===== config.mk =====
export PLATFORM = ihp-sg13g2
export DESIGN_NAME = clint_timer
export DESIGN_NICKNAME = d
export VERILOG_FILES = /design/src/rtl/clint_timer.sv
export SDC_FILE = /design/constraint.sdc
export NUM_CORES = 1
export LEC_CHECK = 0
export CORE_UTILIZATION = 55
export DETAILED_ROUTE_END_ITERATION = 10
export DONT_BUFFER_PORTS = 1
export PLACE_DENSITY = 0.73
export SYNTH_ARGS = -nofsm -noshare
export SYNTH_HDL_FRONTEND = slang
export SYNTH_SLANG_ARGS = --single-unit

===== constraint.sdc =====
create_clock -name clk -period 2.2 [get_ports clk]
set_clock_uncertainty 0.1 [all_clocks]
set_input_delay 0.55 -clock clk [delete_from_list [all_inputs] [get_ports clk]]
set_output_delay 0.55 -clock clk [all_outputs]
set_load 0.03 [all_outputs]

===== src/rtl/clint_timer.sv =====
// clint_timer
//   Machine timer / counter block. Keeps a free-running 64-bit cycle counter,
//   a 64-bit microsecond mtime counter advanced by a prescaler, and a 64-bit
//   mtimecmp register. mtime and mtimecmp are reachable as 32-bit words over a
//   simple request/response port. mtip is the registered mtime >= mtimecmp.
//
// Ports
//   clk, rst_n       clock, asynchronous active-low reset
//   req_valid        register access request
//   req_ready        request can be accepted (high whenever out of reset)
//   req_addr         byte offset: 0x0/0x4 mtime lo/hi, 0x8/0xC mtimecmp lo/hi
//   req_wen          1 = write, 0 = read
//   req_wdata        write data
//   resp_valid       one-cycle completion pulse, cycle after acceptance
//   resp_rdata       read data (0 for writes and errors)
//   resp_error       offset not word aligned
//   reg_cycle        free-running cycle count
//   reg_time         current mtime
//   reg_mtimecmp     current mtimecmp
//   mtip             machine timer interrupt pending
module clint_timer #(
  parameter int unsigned FMAX_MHz       = 27,
  parameter logic [63:0] MTIMECMP_RESET = 64'hFFFF_FFFF_FFFF_FFFF
) (
  input  logic        clk,
  input  logic        rst_n,
  input  logic        req_valid,
  output logic        req_ready,
  input  logic [3:0]  req_addr,
  input  logic        req_wen,
  input  logic [31:0] req_wdata,
  output logic        resp_valid,
  output logic [31:0] resp_rdata,
  output logic        resp_error,
  output logic [63:0] reg_cycle,
  output logic [63:0] reg_time,
  output logic [63:0] reg_mtimecmp,
  output logic        mtip
);

  localparam logic [9:0] PRESCALE_MAX = 10'(FMAX_MHz - 1);

  logic [9:0]  prescaler;
  logic [9:0]  prescaler_next;
  logic        tick;
  logic        accept;
  logic        addr_error;
  logic        wr_time_lo;
  logic        wr_time_hi;
  logic        wr_cmp_lo;
  logic        wr_cmp_hi;
  logic [63:0] time_next;
  logic [63:0] cmp_next;
  logic [31:0] read_value;

  // Ready is simply "not in reset"; the block never back-pressures.
  assign req_ready = rst_n;

  // Request decode. Any misaligned offset is an error and changes no state.
  always_comb begin
    accept     = req_valid && req_ready;
    addr_error = (req_addr[1:0] != 2'b00);
    wr_time_lo = accept && req_wen && !addr_error && (req_addr[3:2] == 2'd0);
    wr_time_hi = accept && req_wen && !addr_error && (req_addr[3:2] == 2'd1);
    wr_cmp_lo  = accept && req_wen && !addr_error && (req_addr[3:2] == 2'd2);
    wr_cmp_hi  = accept && req_wen && !addr_error && (req_addr[3:2] == 2'd3);
  end

  // mtime next value. A half write wins over a tick on the same cycle and the
  // untouched half keeps its pre-tick value, so no carry leaks across. Any
  // mtime write restarts the prescaler so the next tick is a full period away.
  always_comb begin
    tick           = (prescaler == PRESCALE_MAX);
    prescaler_next = tick ? 10'd0 : prescaler + 10'd1;
    time_next      = reg_time + {63'd0, tick};
    if (wr_time_lo) begin
      time_next      = {reg_time[63:32], req_wdata};
      prescaler_next = 10'd0;
    end
    if (wr_time_hi) begin
      time_next      = {req_wdata, reg_time[31:0]};
      prescaler_next = 10'd0;
    end
  end

  // mtimecmp half writes leave the other half alone.
  always_comb begin
    cmp_next = reg_mtimecmp;
    if (wr_cmp_lo) cmp_next[31:0]  = req_wdata;
    if (wr_cmp_hi) cmp_next[63:32] = req_wdata;
  end

  // Read mux samples the registers as they stand before this edge's update.
  always_comb begin
    read_value = 32'd0;
    case (req_addr[3:2])
      2'd0:    read_value = reg_time[31:0];
      2'd1:    read_value = reg_time[63:32];
      2'd2:    read_value = reg_mtimecmp[31:0];
      default: read_value = reg_mtimecmp[63:32];
    endcase
  end

  // Counters and registers. mtip compares the registered values, so it
  // follows any tick or write one cycle after the new value is visible.
  always_ff @(posedge clk or negedge rst_n) begin
    if (!rst_n) begin
      reg_cycle    <= 64'd0;
      reg_time     <= 64'd0;
      prescaler    <= 10'd0;
      reg_mtimecmp <= MTIMECMP_RESET;
      mtip         <= 1'b0;
    end else begin
      reg_cycle    <= reg_cycle + 64'd1;
      reg_time     <= time_next;
      prescaler    <= prescaler_next;
      reg_mtimecmp <= cmp_next;
      mtip         <= (reg_time >= reg_mtimecmp);
    end
  end

  // Response path: one pulse per accepted request; reset drops anything pending.
  always_ff @(posedge clk or negedge rst_n) begin
    if (!rst_n) begin
      resp_valid <= 1'b0;
      resp_rdata <= 32'd0;
      resp_error <= 1'b0;
    end else begin
      resp_valid <= accept;
      if (accept) begin
        resp_error <= addr_error;
        resp_rdata <= (req_wen || addr_error) ? 32'd0 : read_value;
      end
    end
  end

endmodule


# ---- After elaboration in Yosys (flattened, before gate mapping)
# Cells that the tools add are included.
dict set report totals {
  output_inout_bits 228
  wordCells 37
  reg_bits 237
  in_bits 40
}
dict set report op_classes {
  mux 7
  n_addsub 3
  eq_ne 5
  magnitude_cmp 1
  reduce_logical 11
}
# op n
set ops {}
lappend ops {{2-to-1 mux 64 bit} 2}
lappend ops {{case mux 32 bit (3 select lines)} 1}
lappend ops {{adder 64 x 1 -> 64 bit} 1}
lappend ops {{adder 64 x 1 -> 64 bit, second input constant} 1}
lappend ops {{>= comparator 64 bit} 1}
lappend ops {{2-to-1 mux 32 bit} 1}
lappend ops {{2-to-1 mux 10 bit} 3}
lappend ops {{adder 10 x 1 -> 10 bit, second input constant} 1}
lappend ops {{equality test 10 x 5 -> 1 bit, second input constant} 1}
lappend ops {{logical AND 1 bit} 7}
lappend ops {{equality test 2 bit, second input constant} 2}
lappend ops {{equality test 2 x 1 -> 1 bit, second input constant} 1}
lappend ops {{zero test 2 bit} 1}
lappend ops {{inequality test 2 x 1 -> 1 bit, second input constant} 1}
lappend ops {{nonzero test 2 bit} 1}
lappend ops {{zero test 1 bit} 1}
lappend ops {{logical OR 1 bit} 1}

# ---- Depth between registers and ports, before layout
# Gate-level depths: netlist of run 1.
dict set report logic_depth {
  depth_word 6
  ltp_mapped 11
  mapped_depth_nobuf 7
}

# ---- Worst setup path before layout of run 1
# Ideal clock, no wire load.
dict set report synth_timing {
  path_kind {reg2reg}
  start {reg reg_cycle[1]}
  end {reg reg_cycle[62]}
  n_path_buf 3
  required_time_ps 1974
  arrival_time_ps 1706
  path_slack_ps 267
  setup_time_ps 126
  synth_period_minus_slack_ps 1933
  path_stages_with_launch 11
  cell_sequence {dfrbpq_1 > and4_1 > buf_8 > nand4_1 > nor4_2 > nand4_1 > buf_4 > or3_1 > buf_4 > nor4_2 > xor2_1}
}
dict set report synth_via {
  elab_chain_cells 1
}
# element line_no
set synth_lines {}
lappend synth_lines {{start, declared} 35} ;# output logic [63:0] reg_cycle,
lappend synth_lines {{start signal, assigned} 114} ;# reg_cycle <= reg_cycle + 64'd1;
lappend synth_lines {{adder 64 x 1 -> 64 bit} 114}
# No other way between the ends.
# A chain may end at the register's enable or synchronous reset.

# ---- Worst setup path in the final report of run 1
dict set report layout_timing {
  start {reg prescaler[5]}
  end {reg reg_time[52]}
}
dict set report layout_via {
  elab_chain_cells 4
}
# element line_no
set layout_lines {}
lappend layout_lines {{start, declared} 43} ;# logic [9:0] prescaler;
lappend layout_lines {{start signal, assigned} 116} ;# prescaler <= prescaler_next;
lappend layout_lines {{equality test 10 x 5 -> 1 bit} 73} ;# tick = (prescaler == PRESCALE_MAX);
lappend layout_lines {{adder 64 x 1 -> 64 bit} 75} ;# time_next = reg_time + {63'd0, tick};
lappend layout_lines {{2-to-1 mux 64 bit} 76} ;# if (wr_time_lo) begin
lappend layout_lines {{2-to-1 mux 64 bit} 80} ;# if (wr_time_hi) begin
lappend layout_lines {{end signal, assigned} 115} ;# reg_time <= time_next;
lappend layout_lines {{end, declared} 36} ;# output logic [63:0] reg_time,
# No other way between the ends. The select of a mux whose other input is x is not followed.

==> reports/metrics.cfg, run 1 <==
[grt]
grt_pass1_wl_um = 88600
grt_max_degree = 240
track_usage_pct = 13.0
antenna_found_initial = 0
grt_pass1_vias = 11200
grt-ovfl-total = 0

[worst_setup_path]
required_ns = 2.28
slowest_delay_ns = 0.24
slowest_stage = nand4_1
crit_type = reg2reg
cp-end-kind = flop
start_kind = flop
critical_path.top_delay_family = simple AND/OR/NAND/NOR gates
path_max_fanout = 7
cp_cell_sequence = nor4_1, nand4_1, buf_1, nor4_2, nand3_1, buf_2, nor4_1, mux2_1, a21oi_1
crit_buf_inv = 2
cp.arrival_ns = 2.12
cp_common_cell = nor4_1

[timing]
drv_fanout = 0
hold_viol = 0
rsz0062_at_grt = no
period_needed_ns = 2.04
relSlewSlack_pct = 77.2
fmax_mhz = 490
setup_violations = 0
max_slew.worst_pin.slew_ns = 0.573
period_share_pct = 92.7
setup_slack_ns = 0.161
drv_slew = 0
tns_ns = 0

[routing]
wl_um = 60000
ant_nets = 0
drc = 0
vias = 11400
drt_iter0_drc = 909
drtPass1Iterations = 5
routedWlPerCell_um = 37.8
viasPerCell = 7.19

[cts]
cts_hold_buf = 0
clock_latency_ns = 0.30
clock-root-buffer = buf_8
cts_sinks = 237
cts-buffers-inserted = 39
path_clk_slew_ns = 0.03
cts_buffer_depth = 3
cts_max_level = 3
cts_tree = built

[floorplanning]
die_width_um = 245
start_util_pct = 55.5
design.die.area_mm2 = 0.0598
dieHeight_um = 245
fp.coreArea_mm2 = 0.0435
placementRows = 55
io_pins = 268
tapCellCount = 0

[synth]
yosys.cell_types.count = 33
syn_area_mm2 = 0.0242
syn_avg_cell_area_um2 = 16.1
ys_warn_count = 1
synth-seq-cells = 237
synthCells = 1496
syn-num-nets = 1536
synth-seq-area-share_pct = 48.1

[flow_run]
maxCapViolations = 0

[power_and_ir_drop]
power.total_w = 0.0123
power.density_mw_per_mm2 = 469
peakVddDrop_uv = 6590
p_leak_nw = 1230

[finish]
final_util_pct = 60.4
fillers = 2205
finalNonFillerCells = 1589
area_delta_synth_final_pct = 8.80
nets = 1628
drive_above_1_share_pct = 6.17
diodes = 0

[status]
outcome = finished clean

[place]
place.gp.congestion = 0.537
dp_slack_ns = -0.0736
io_buffers = 0
hpwl_um = 46400
placed_cells = 1546

[hold_path]
hold_class = reg2reg

[layout make-up]
class | instances | area [um^2] | area share [%]
inverters | 159 | 865 | 3.29
clock buffers | 42 | 1690 | 6.42
repair buffers | 184 | 1520 | 5.80
flip-flops and latches | 237 | 11600 | 44.2
multi-input cells | 967 | 10600 | 40.3
[what timing repair did]
action                                 4_1_cts  5_1_grt
endpoints found under the hold margin        0        0
setup endpoints to repair                    0      132
gates resized for setup                      0        2
setup buffers                                0        1
[path summary, 6_finish.rpt]
path	startpoint	to	slack [ns]	cells past startpoint
max in group asynchronous	rst_n	reg_cycle[59]$_DFF_PN0_	1.28	0
max	prescaler[5]$_DFF_PN0_	reg_time[52]$_DFFE_PN0P_	0.16	9
min in group asynchronous	rst_n	reg_mtimecmp[50]$_DFFE_PN1P_	0.29	0
max reg2reg	prescaler[5]$_DFF_PN0_	reg_time[52]$_DFFE_PN0P_	0.16	9
min reg2reg	reg_mtimecmp[10]$_DFFE_PN1P_	reg_mtimecmp[10]$_DFFE_PN1P_	0.21	2
min	reg_mtimecmp[10]$_DFFE_PN1P_	reg_mtimecmp[10]$_DFFE_PN1P_	0.21	2
[registers in the layout, summed over array words and instances, names as in the netlist]
signal,count
mtip,1
prescaler,10
reg_cycle,64
reg_mtimecmp,64
reg_time,64
resp_error,1
resp_rdata,32
resp_valid,1
[cells in the mapped netlist, drive strengths merged]
master    n  area share [%]
and2     22            0.83
inv     159             3.6
and4     17             1.0
xor2     33             2.0
mux4     32             5.0
or2      15            0.56
nor3     51             2.1
buf     133             4.6
a21o      8            0.42
nor2b     5            0.19
a21oi    45             1.7
nand3b    1           0.053
nand4    43             1.9
nor4     33             1.8
and3     17            0.89
nand2b    9            0.34
nand2   179             5.4
o21ai   151             5.7
nand3    47             1.8
or3       6            0.32
mux2      3            0.23
a221oi   50             3.0
or4       5            0.30
nor2    100             3.0
xnor2    70             4.2
dfrbpq  237              48
a22oi    25             1.1
[routing by layer]
layer | wire [um] | share of wire, % | track usage [%]
Metal5 | 51 | 0.085 | 0
Metal4 | 3200 | 5.3 | 0.234
Metal3 | 27700 | 46 | 21.4
Metal2 | 29000 | 48 | 31.3
[cells by family after synthesis]
logic type             count (synthesis)  share of synthesized area (%)
XOR/XNOR                             103                           6.19
multiplexers                          35                           5.27
buffers and inverters                292                           8.13
AND/OR/NAND/NOR                      550                           20.4
flip-flops                           237                           48.1
AO/OA/AOI/OAI                        279                           11.9
[placed cells by master (no fill, tap or decap), drive strengths merged]
| cell | count |
|---|---|
| dfrbpq | 237 |
| buf | 226 |
| nand2 | 179 |
| inv | 159 |
| o21ai | 151 |
| nor2 | 100 |
| xnor2 | 70 |
| nor3 | 51 |
| a221oi | 50 |
| nand3 | 47 |
| a21oi | 45 |
| nand4 | 43 |
| xor2 | 33 |
| nor4 | 33 |
| mux4 | 32 |
| a22oi | 25 |
| and2 | 22 |
| and3 | 17 |
| and4 | 17 |
| or2 | 15 |
| nand2b | 9 |
| a21o | 8 |
| or3 | 6 |
| nor2b | 5 |
| or4 | 5 |
| mux2 | 3 |
| nand3b | 1 |
[tightest hold or removal path: cells and delay by family (launching register included)]
kind	cells	cell delay (ns)
flip-flops	1	0.19
AND/OR/NAND/NOR	1	0.04
AO/OA/AOI/OAI	1	0.04
[through the flow]
stage	cell area [um^2]	hold slack (ns)
global route	26300	0.202
finish	26300	0.210
CTS	26300	0.210
detailed placement	24600	0.211
global placement	24600	0.199
floorplan	24200	0.182
[where the power goes]
part | switching [W] | internal [W]
Clock | 0.00129 | 0.00244
Sequential | 0.000398 | 0.00645
Combinational | 0.00118 | 0.000556
Total | 0.00287 | 0.00945
(Power assumes the default switching activity.)
==> run 2: changes to the inputs <==
CTS_BUF_LIST = sg13g2_buf_16   (was unset)
==> run 2 against run 1 <==
  * Hold slack about the same
  * Wire length is 0.41% higher
  * Count of clock-buffer cells in the layout is 1 lower
==> reports/metrics.cfg, run 2 (synthesis gave the netlist of run 1 again) <==
[place]
hpwl_um = 46400  ; unchanged
placed_cells = 1546  ; unchanged
placed_cell_area_mm2 = 0.0246  ; unchanged
io_buffers = 0  ; unchanged
place.gp.congestion = 0.537  ; unchanged

[finish]
top_regs = reg_cycle (64), reg_mtimecmp (64), reg_time (64)
area_delta_synth_final_pct = 9.63
finalNonFillerCells = 1591  ; +0.13%
fin_area_mm2 = 0.0265  ; +0.76%
diodes = 0  ; unchanged
drive_above_1_share_pct = 6.22  ; +0.055 points
layout_common_cells = 237 x dfrbpq_1, 178 x nand2_1, 159 x inv_1
nets = 1630  ; +0.12%
final_util_pct = 60.9  ; +0.46 points
layout_commonest_cell = dfrbpq_1

[worst_setup_path]
required_ns = 2.21  ; -0.07 ns
cp-end-kind = flop
cp_cell_sequence = nor4_1, nand4_1, buf_1, nor4_2, buf_1, nand3_1, o21ai_1, a21oi_1, nor3_1
start_kind = flop
cp_common_cell = buf_1
slowest_delay_ns = 0.25  ; about the same
path_max_fanout = 5  ; -2
slowest_stage = nand4_1
critical_path.top_delay_family = simple AND/OR/NAND/NOR gates
crit_type = reg2reg
crit_buf_inv = 2  ; unchanged
cp.arrival_ns = 2.08  ; -0.04 ns

[hold_path]
hold_class = reg2reg

[floorplanning]
io_pins = 268  ; unchanged
start_util_pct = 55.5  ; unchanged
tapCellCount = 0  ; unchanged
fp.coreArea_mm2 = 0.0435  ; unchanged
placementRows = 55  ; unchanged
dieHeight_um = 245  ; unchanged
design.die.area_mm2 = 0.0598  ; unchanged
die_width_um = 245  ; unchanged

[cts]
cts_buffer_depth = 3  ; unchanged
cts_max_level = 3  ; unchanged
cts_tree = built
cts_sinks = 237  ; unchanged
clock_latency_ns = 0.26  ; -0.04 ns
cts-buffers-inserted = 39  ; unchanged
path_clk_slew_ns = 0.02  ; about the same
clock-root-buffer = buf_16

[grt]
antenna_found_initial = 0  ; unchanged
grt_pass1_wl_um = 88900  ; +0.37%
track_usage_pct = 13.0  ; +0.032 points
grt_max_degree = 240  ; unchanged
grt-ovfl-total = 0  ; unchanged
grt_pass1_vias = 11300  ; +0.17%

[timing]
hold_viol = 0  ; unchanged
period_share_pct = 93.8  ; +1.2 points
drv_slew = 0  ; unchanged
rsz0062_at_grt = no
max_slew.worst_pin.slew_ns = 0.418  ; -0.155 ns
relSlewSlack_pct = 83.3  ; +6.2 points
period_needed_ns = 2.06  ; +0.0256 ns
setup_violations = 0  ; unchanged
drv_fanout = 0  ; unchanged
tns_ns = 0  ; unchanged
fmax_mhz = 484  ; -1.2%

[routing]
routedWlPerCell_um = 37.9  ; +0.29%
wl_um = 60300  ; +0.41%
ant_nets = 0  ; unchanged
vias = 11500  ; +0.75%
viasPerCell = 7.23  ; +0.63%
drc = 0  ; unchanged
drtPass1Iterations = 4  ; -1
drt_iter0_drc = 947  ; +4.2%

[power_and_ir_drop]
power.total_w = 0.0127  ; +2.7%
power.density_mw_per_mm2 = 478  ; +1.9%
p_leak_nw = 1230  ; -0.53%
peakVddDrop_uv = 10000  ; +52%

[flow_run]
maxCapViolations = 0  ; unchanged

[status]
outcome = finished clean

## run 2: cell count changes in the layout (fill, tap and decap cells not counted)
cell,before,now
inv_4,0,1
buf_2,25,26
buf_8,13,3
buf_1,143,144
buf_16,32,41
## run 2: layout make-up
| cell class | count | area, um^2 |
|---|---|---|
| inverter | 159 | 865 |
| fill | 2193 | 17000 |
| multi-input combinational | 967 | 10600 |
| sequential | 237 | 11600 |
| clock inverter | 1 | 10.9 |
| clock buffer | 41 | 1860 |
| timing repair buffer | 186 | 1540 |
## run 2: routing by layer
layer	vias up	global-route usage, %	wire length [um]
Metal1	5540	-	-
Metal2	5457	31.3	29300
Metal3	505	21.3	27700
Metal4	8	0.431	3190
Metal5	-	0	48
## run 2: metrics by stage
step	setup WS (ns)	hold slack, ns
finish	0.135	0.210
global route	0.0115	0.233
CTS	0.162	0.218
detailed placement	-0.0736	0.211
global placement	-0.0551	0.199
floorplan	0.267	0.182
## run 2: report_power, final
| part | internal, W | switching [W] |
|---|---|---|
| Combinational | 0.000557 | 0.00119 |
| Clock | 0.00272 | 0.00135 |
| Sequential | 0.00645 | 0.000399 |
## run 2: final timing paths
check | endpoint | cells past startpoint | startpoint | slack (ns)
max | reg_time[12]$_DFFE_PN0N_ | 9 | prescaler[5]$_DFF_PN0_ | 0.14
min | reg_mtimecmp[10]$_DFFE_PN1P_ | 2 | reg_mtimecmp[10]$_DFFE_PN1P_ | 0.21
max reg2reg | reg_time[12]$_DFFE_PN0N_ | 9 | prescaler[5]$_DFF_PN0_ | 0.14
min reg2reg | reg_mtimecmp[10]$_DFFE_PN1P_ | 2 | reg_mtimecmp[10]$_DFFE_PN1P_ | 0.21
max in group asynchronous | reg_cycle[13]$_DFF_PN0_ | 0 | rst_n | 1.48
min in group asynchronous | reg_mtimecmp[50]$_DFFE_PN1P_ | 0 | rst_n | 0.33
## run 2: repair_timing
action	in CTS	in global routing
setup buffers	0	3
endpoints found under the setup margin	0	141
hold buffers	0	0
resized for setup	0	3
## run 2: worst register-to-register path: stages (launching register included)
cell and delay [ns]:
dfrbpq_1 0.20, nor4_1 0.17, nand4_1 0.25, buf_1 0.18, nor4_2 0.24, buf_1 0.17
nand3_1 0.22, o21ai_1 0.16, a21oi_1 0.10, nor3_1 0.13
==> run 3: changes to the inputs <==
--- a/config.mk
+++ b/config.mk
@@ -6,9 +6,10 @@
 export NUM_CORES = 1
 export LEC_CHECK = 0
+export ABC_AREA = 1
 export CORE_UTILIZATION = 55
 export CTS_BUF_LIST = sg13g2_buf_16
 export DETAILED_ROUTE_END_ITERATION = 10
 export DONT_BUFFER_PORTS = 1
-export PLACE_DENSITY = 0.73
+export PLACE_DENSITY = 0.77
 export SYNTH_ARGS = -nofsm -noshare
 export SYNTH_HDL_FRONTEND = slang
==> constraint.sdc (replaced) <==
create_clock -name clk -period 2.2 [get_ports clk]
set_clock_uncertainty 0.1 [all_clocks]
set_input_delay 0.55 -clock clk [delete_from_list [all_inputs] [get_ports clk]]
set_output_delay 0.55 -clock clk [all_outputs]
set_load 0.02 [all_outputs]
==> run 3 against run 2 <==
  * The flow now finishes with violations (negative setup slack)
  * Utilization grew 3.5 points
  * First-iteration DRC count grew 5.3%
  * Hold slack lost 0.039 ns
  * Critical path depth grew 6
  * Fmax shrank 6.7%
  * Clock power is essentially flat
  * Synthesized cell count grew 21%
  * Sequential power is essentially flat
  * Combinational power is essentially flat
  * Highest routed layer unchanged
==> reports/metrics.cfg, run 3 <==
[timing]
period_needed_ns = 2.21  ; +0.149 ns
hold_viol = 0  ; unchanged
relSlewSlack_pct = 83.3  ; about the same
drv_fanout = 0  ; unchanged
period_share_pct = 101  ; +6.8 points
fmax_mhz = 452  ; -6.7%
rsz0062_at_grt = yes
max_slew.worst_pin.slew_ns = 0.420  ; +0.00199 ns
setup_slack_ns = -0.0135  ; -0.149 ns
setup_violations = 1  ; +1
drv_slew = 0  ; unchanged

[worst_setup_path]
crit_type = reg2reg
path_max_fanout = 4  ; -1
cp_common_cell = nor3_2
cp_cell_sequence = nand2_2, nor3_2, nand3_1, buf_4, nor3_2, nand4_1, nor3_2, nand3_1, buf_4, nor3_2, nand3_1, nor3_2, nand2_2, nand2_1, nand2_1
start_kind = flop
slowest_delay_ns = 0.20  ; -0.05 ns
slowest_stage = nand4_1
cp-end-kind = flop
cp.arrival_ns = 2.25  ; +0.17 ns
required_ns = 2.24  ; +0.03 ns
crit_buf_inv = 2  ; unchanged
critical_path.top_delay_family = simple AND/OR/NAND/NOR gates

[synth]
synthCells = 1817  ; +21%
yosysTopAreaCell = dfrbpq_1
syn_avg_cell_area_um2 = 13.8  ; -15%
synthTopCellsByCount = 348 x nand2_1, 275 x inv_1, 237 x dfrbpq_1
syn_area_mm2 = 0.0250  ; +3.5%
synth_area_leaders = dfrbpq_1 46%, nand2_1 10%, o21ai_1 7.4%
yosysTopAreaCellShare_pct = 46.5  ; -1.6 points
synth-seq-cells = 237  ; unchanged
synth-seq-area-share_pct = 46.5  ; -1.6 points
yosys.cell_types.count = 30  ; -9.1%
syn-num-nets = 1857  ; +21%
synth-main-ff-cell = dfrbpq_1
yosysMostFrequentCell = nand2_1
ys_warn_count = 1  ; unchanged

[cts]
cts-buffers-inserted = 39  ; unchanged
path_clk_slew_ns = 0.02  ; about the same
cts_sinks = 237  ; unchanged
clock-root-buffer = buf_16
cts_buffer_depth = 3  ; unchanged
cts_max_level = 3  ; unchanged
cts_tree = built
cts_hold_buf = 0  ; unchanged
clock_latency_ns = 0.26  ; about the same

[floorplanning]
die_width_um = 248  ; +1.5%
design.die.area_mm2 = 0.0616  ; +3.0%
dieHeight_um = 248  ; +1.5%
placementRows = 56  ; +1.8%
fp.coreArea_mm2 = 0.0450  ; +3.5%
start_util_pct = 55.5  ; about the same
io_pins = 268  ; unchanged
tapCellCount = 0  ; unchanged

[place]
placed_cell_area_mm2 = 0.0259  ; +5.3%
place.gp.congestion = 0.566  ; +5.4%
io_buffers = 0  ; unchanged
hpwl_um = 51500  ; +11%
placed_cells = 1917  ; +24%

[finish]
drive_above_1_share_pct = 10.3  ; +4.1 points
layout_commonest_cell = nand2_1
diodes = 0  ; unchanged
top_regs = reg_cycle (64), reg_mtimecmp (64), reg_time (64)
area_delta_synth_final_pct = 15.9
layout_common_cells = 337 x nand2_1, 270 x inv_1, 232 x dfrbpq_1
fillers = 2240  ; +2.1%
finalNonFillerCells = 2005  ; +26%
fin_area_mm2 = 0.0290  ; +9.4%
nets = 2044  ; +25%

[grt]
grt_pass1_vias = 12800  ; +13%
grt_max_degree = 240  ; unchanged
track_usage_pct = 13.6  ; +0.56 points
grt-ovfl-total = 0  ; unchanged
antenna_found_initial = 0  ; unchanged
grt_pass1_wl_um = 96400  ; +8.5%

[routing]
drt_iter0_drc = 997  ; +5.3%
viasPerCell = 6.92  ; -4.4%
vias = 13900  ; +21%
drc = 0  ; unchanged
drtPass1Iterations = 6  ; +2
wl_um = 67300  ; +12%
routedWlPerCell_um = 33.6  ; -11%
ant_nets = 0  ; unchanged

[power_and_ir_drop]
peakVddDrop_uv = 13800  ; +38%
p_leak_nw = 1190  ; -3.3%
power.density_mw_per_mm2 = 437  ; -8.5%

[status]
outcome = finished, violations left
violations = negative setup slack

[hold_path]
hold_class = reg2reg

[flow_run]
maxCapViolations = 0  ; unchanged

[run 3: through the flow]
stage          setup TNS (ns)  setup WS [ns]  power, W  hold WS [ns]  utilization (%)
2_1_floorplan               0          0.272   0.00799         0.168                -
3_3_place_gp            -1.42        -0.0677   0.00849         0.177             57.5
3_5_place_dp            -8.36         -0.150   0.00855         0.181             57.5
4_1_cts                     0         0.0226    0.0126         0.189             61.7
5_1_grt                 -5.41         -0.171    0.0131         0.181             64.4
6_report              -0.0135        -0.0135    0.0127         0.171             64.4
[run 3: area by class of cell]
type                       count  area [um^2]  share of cell area (%)
clock buffer                  41         1860                    6.42
multi-input combinational   1198        11200                    38.8
sequential                   237        11600                    40.1
inverter                     280         1560                    5.38
timing repair buffer         248         2690                    9.29
clock inverter                 1         10.9                  0.0376
[run 3: logic make-up after synthesis]
| family | Yosys count | synth area share (%) |
|---|---|---|
| DFF | 237 | 46.5 |
| buffers and inverters | 382 | 9.38 |
| xor gates and xnor gates | 79 | 4.59 |
| AOI/OAI and AO/OA | 379 | 15.0 |
| and+or+nand+nor | 740 | 24.6 |
[run 3: routing by layer]
metal	up-vias	global-route usage [%]	part of all wire (%)	wire (um)
Metal2	6535	31.8	46	30900
Metal5	-	0	0.10	67
Metal4	13	0.799	7.9	5320
Metal3	778	22.7	46	31100
Metal1	6548	-	-	-
[run 3: final timing paths]
check | from | to | slack, ns | cells after the start
worst max-delay path | reg_cycle[0]$_DFF_PN0_ | reg_cycle[63]$_DFF_PN0_ | -0.01 | 15
worst max register to register | reg_cycle[0]$_DFF_PN0_ | reg_cycle[63]$_DFF_PN0_ | -0.01 | 15
min in group asynchronous | rst_n | resp_rdata[23]$_DFFE_PN0P_ | 0.32 | 0
worst min register to register | prescaler[0]$_DFF_PN0_ | prescaler[0]$_DFF_PN0_ | 0.17 | 1
max in group asynchronous | rst_n | reg_cycle[41]$_DFF_PN0_ | 1.35 | 0
worst min-delay path | prescaler[0]$_DFF_PN0_ | prescaler[0]$_DFF_PN0_ | 0.17 | 1
[run 3: worst register-to-register path, stage delays in order (launching register included)]
cell and delay [ns]:
dfrbpq_1 0.19, nand2_2 0.07, nor3_2 0.14, nand3_1 0.12, buf_4 0.12, nor3_2 0.10
nand4_1 0.20, nor3_2 0.18, nand3_1 0.11, buf_4 0.10, nor3_2 0.17, nand3_1 0.14
nor3_2 0.18, nand2_2 0.07, nand2_1 0.04, nand2_1 0.05
[run 3: power by group]
| part | switching [W] | internal, W | total [W] |
|---|---|---|---|
| Clock | 0.00134 | 0.00272 | 0.00406 |
| Sequential | 0.000373 | 0.00650 | 0.00687 |
| Combinational | 0.00124 | 0.000500 | 0.00174 |
[run 3: timing repair]
item	CTS	global route
setup endpoints to repair	5	172
setup buffers	1	46
pin swaps	2	54
gates resized for setup	1	141
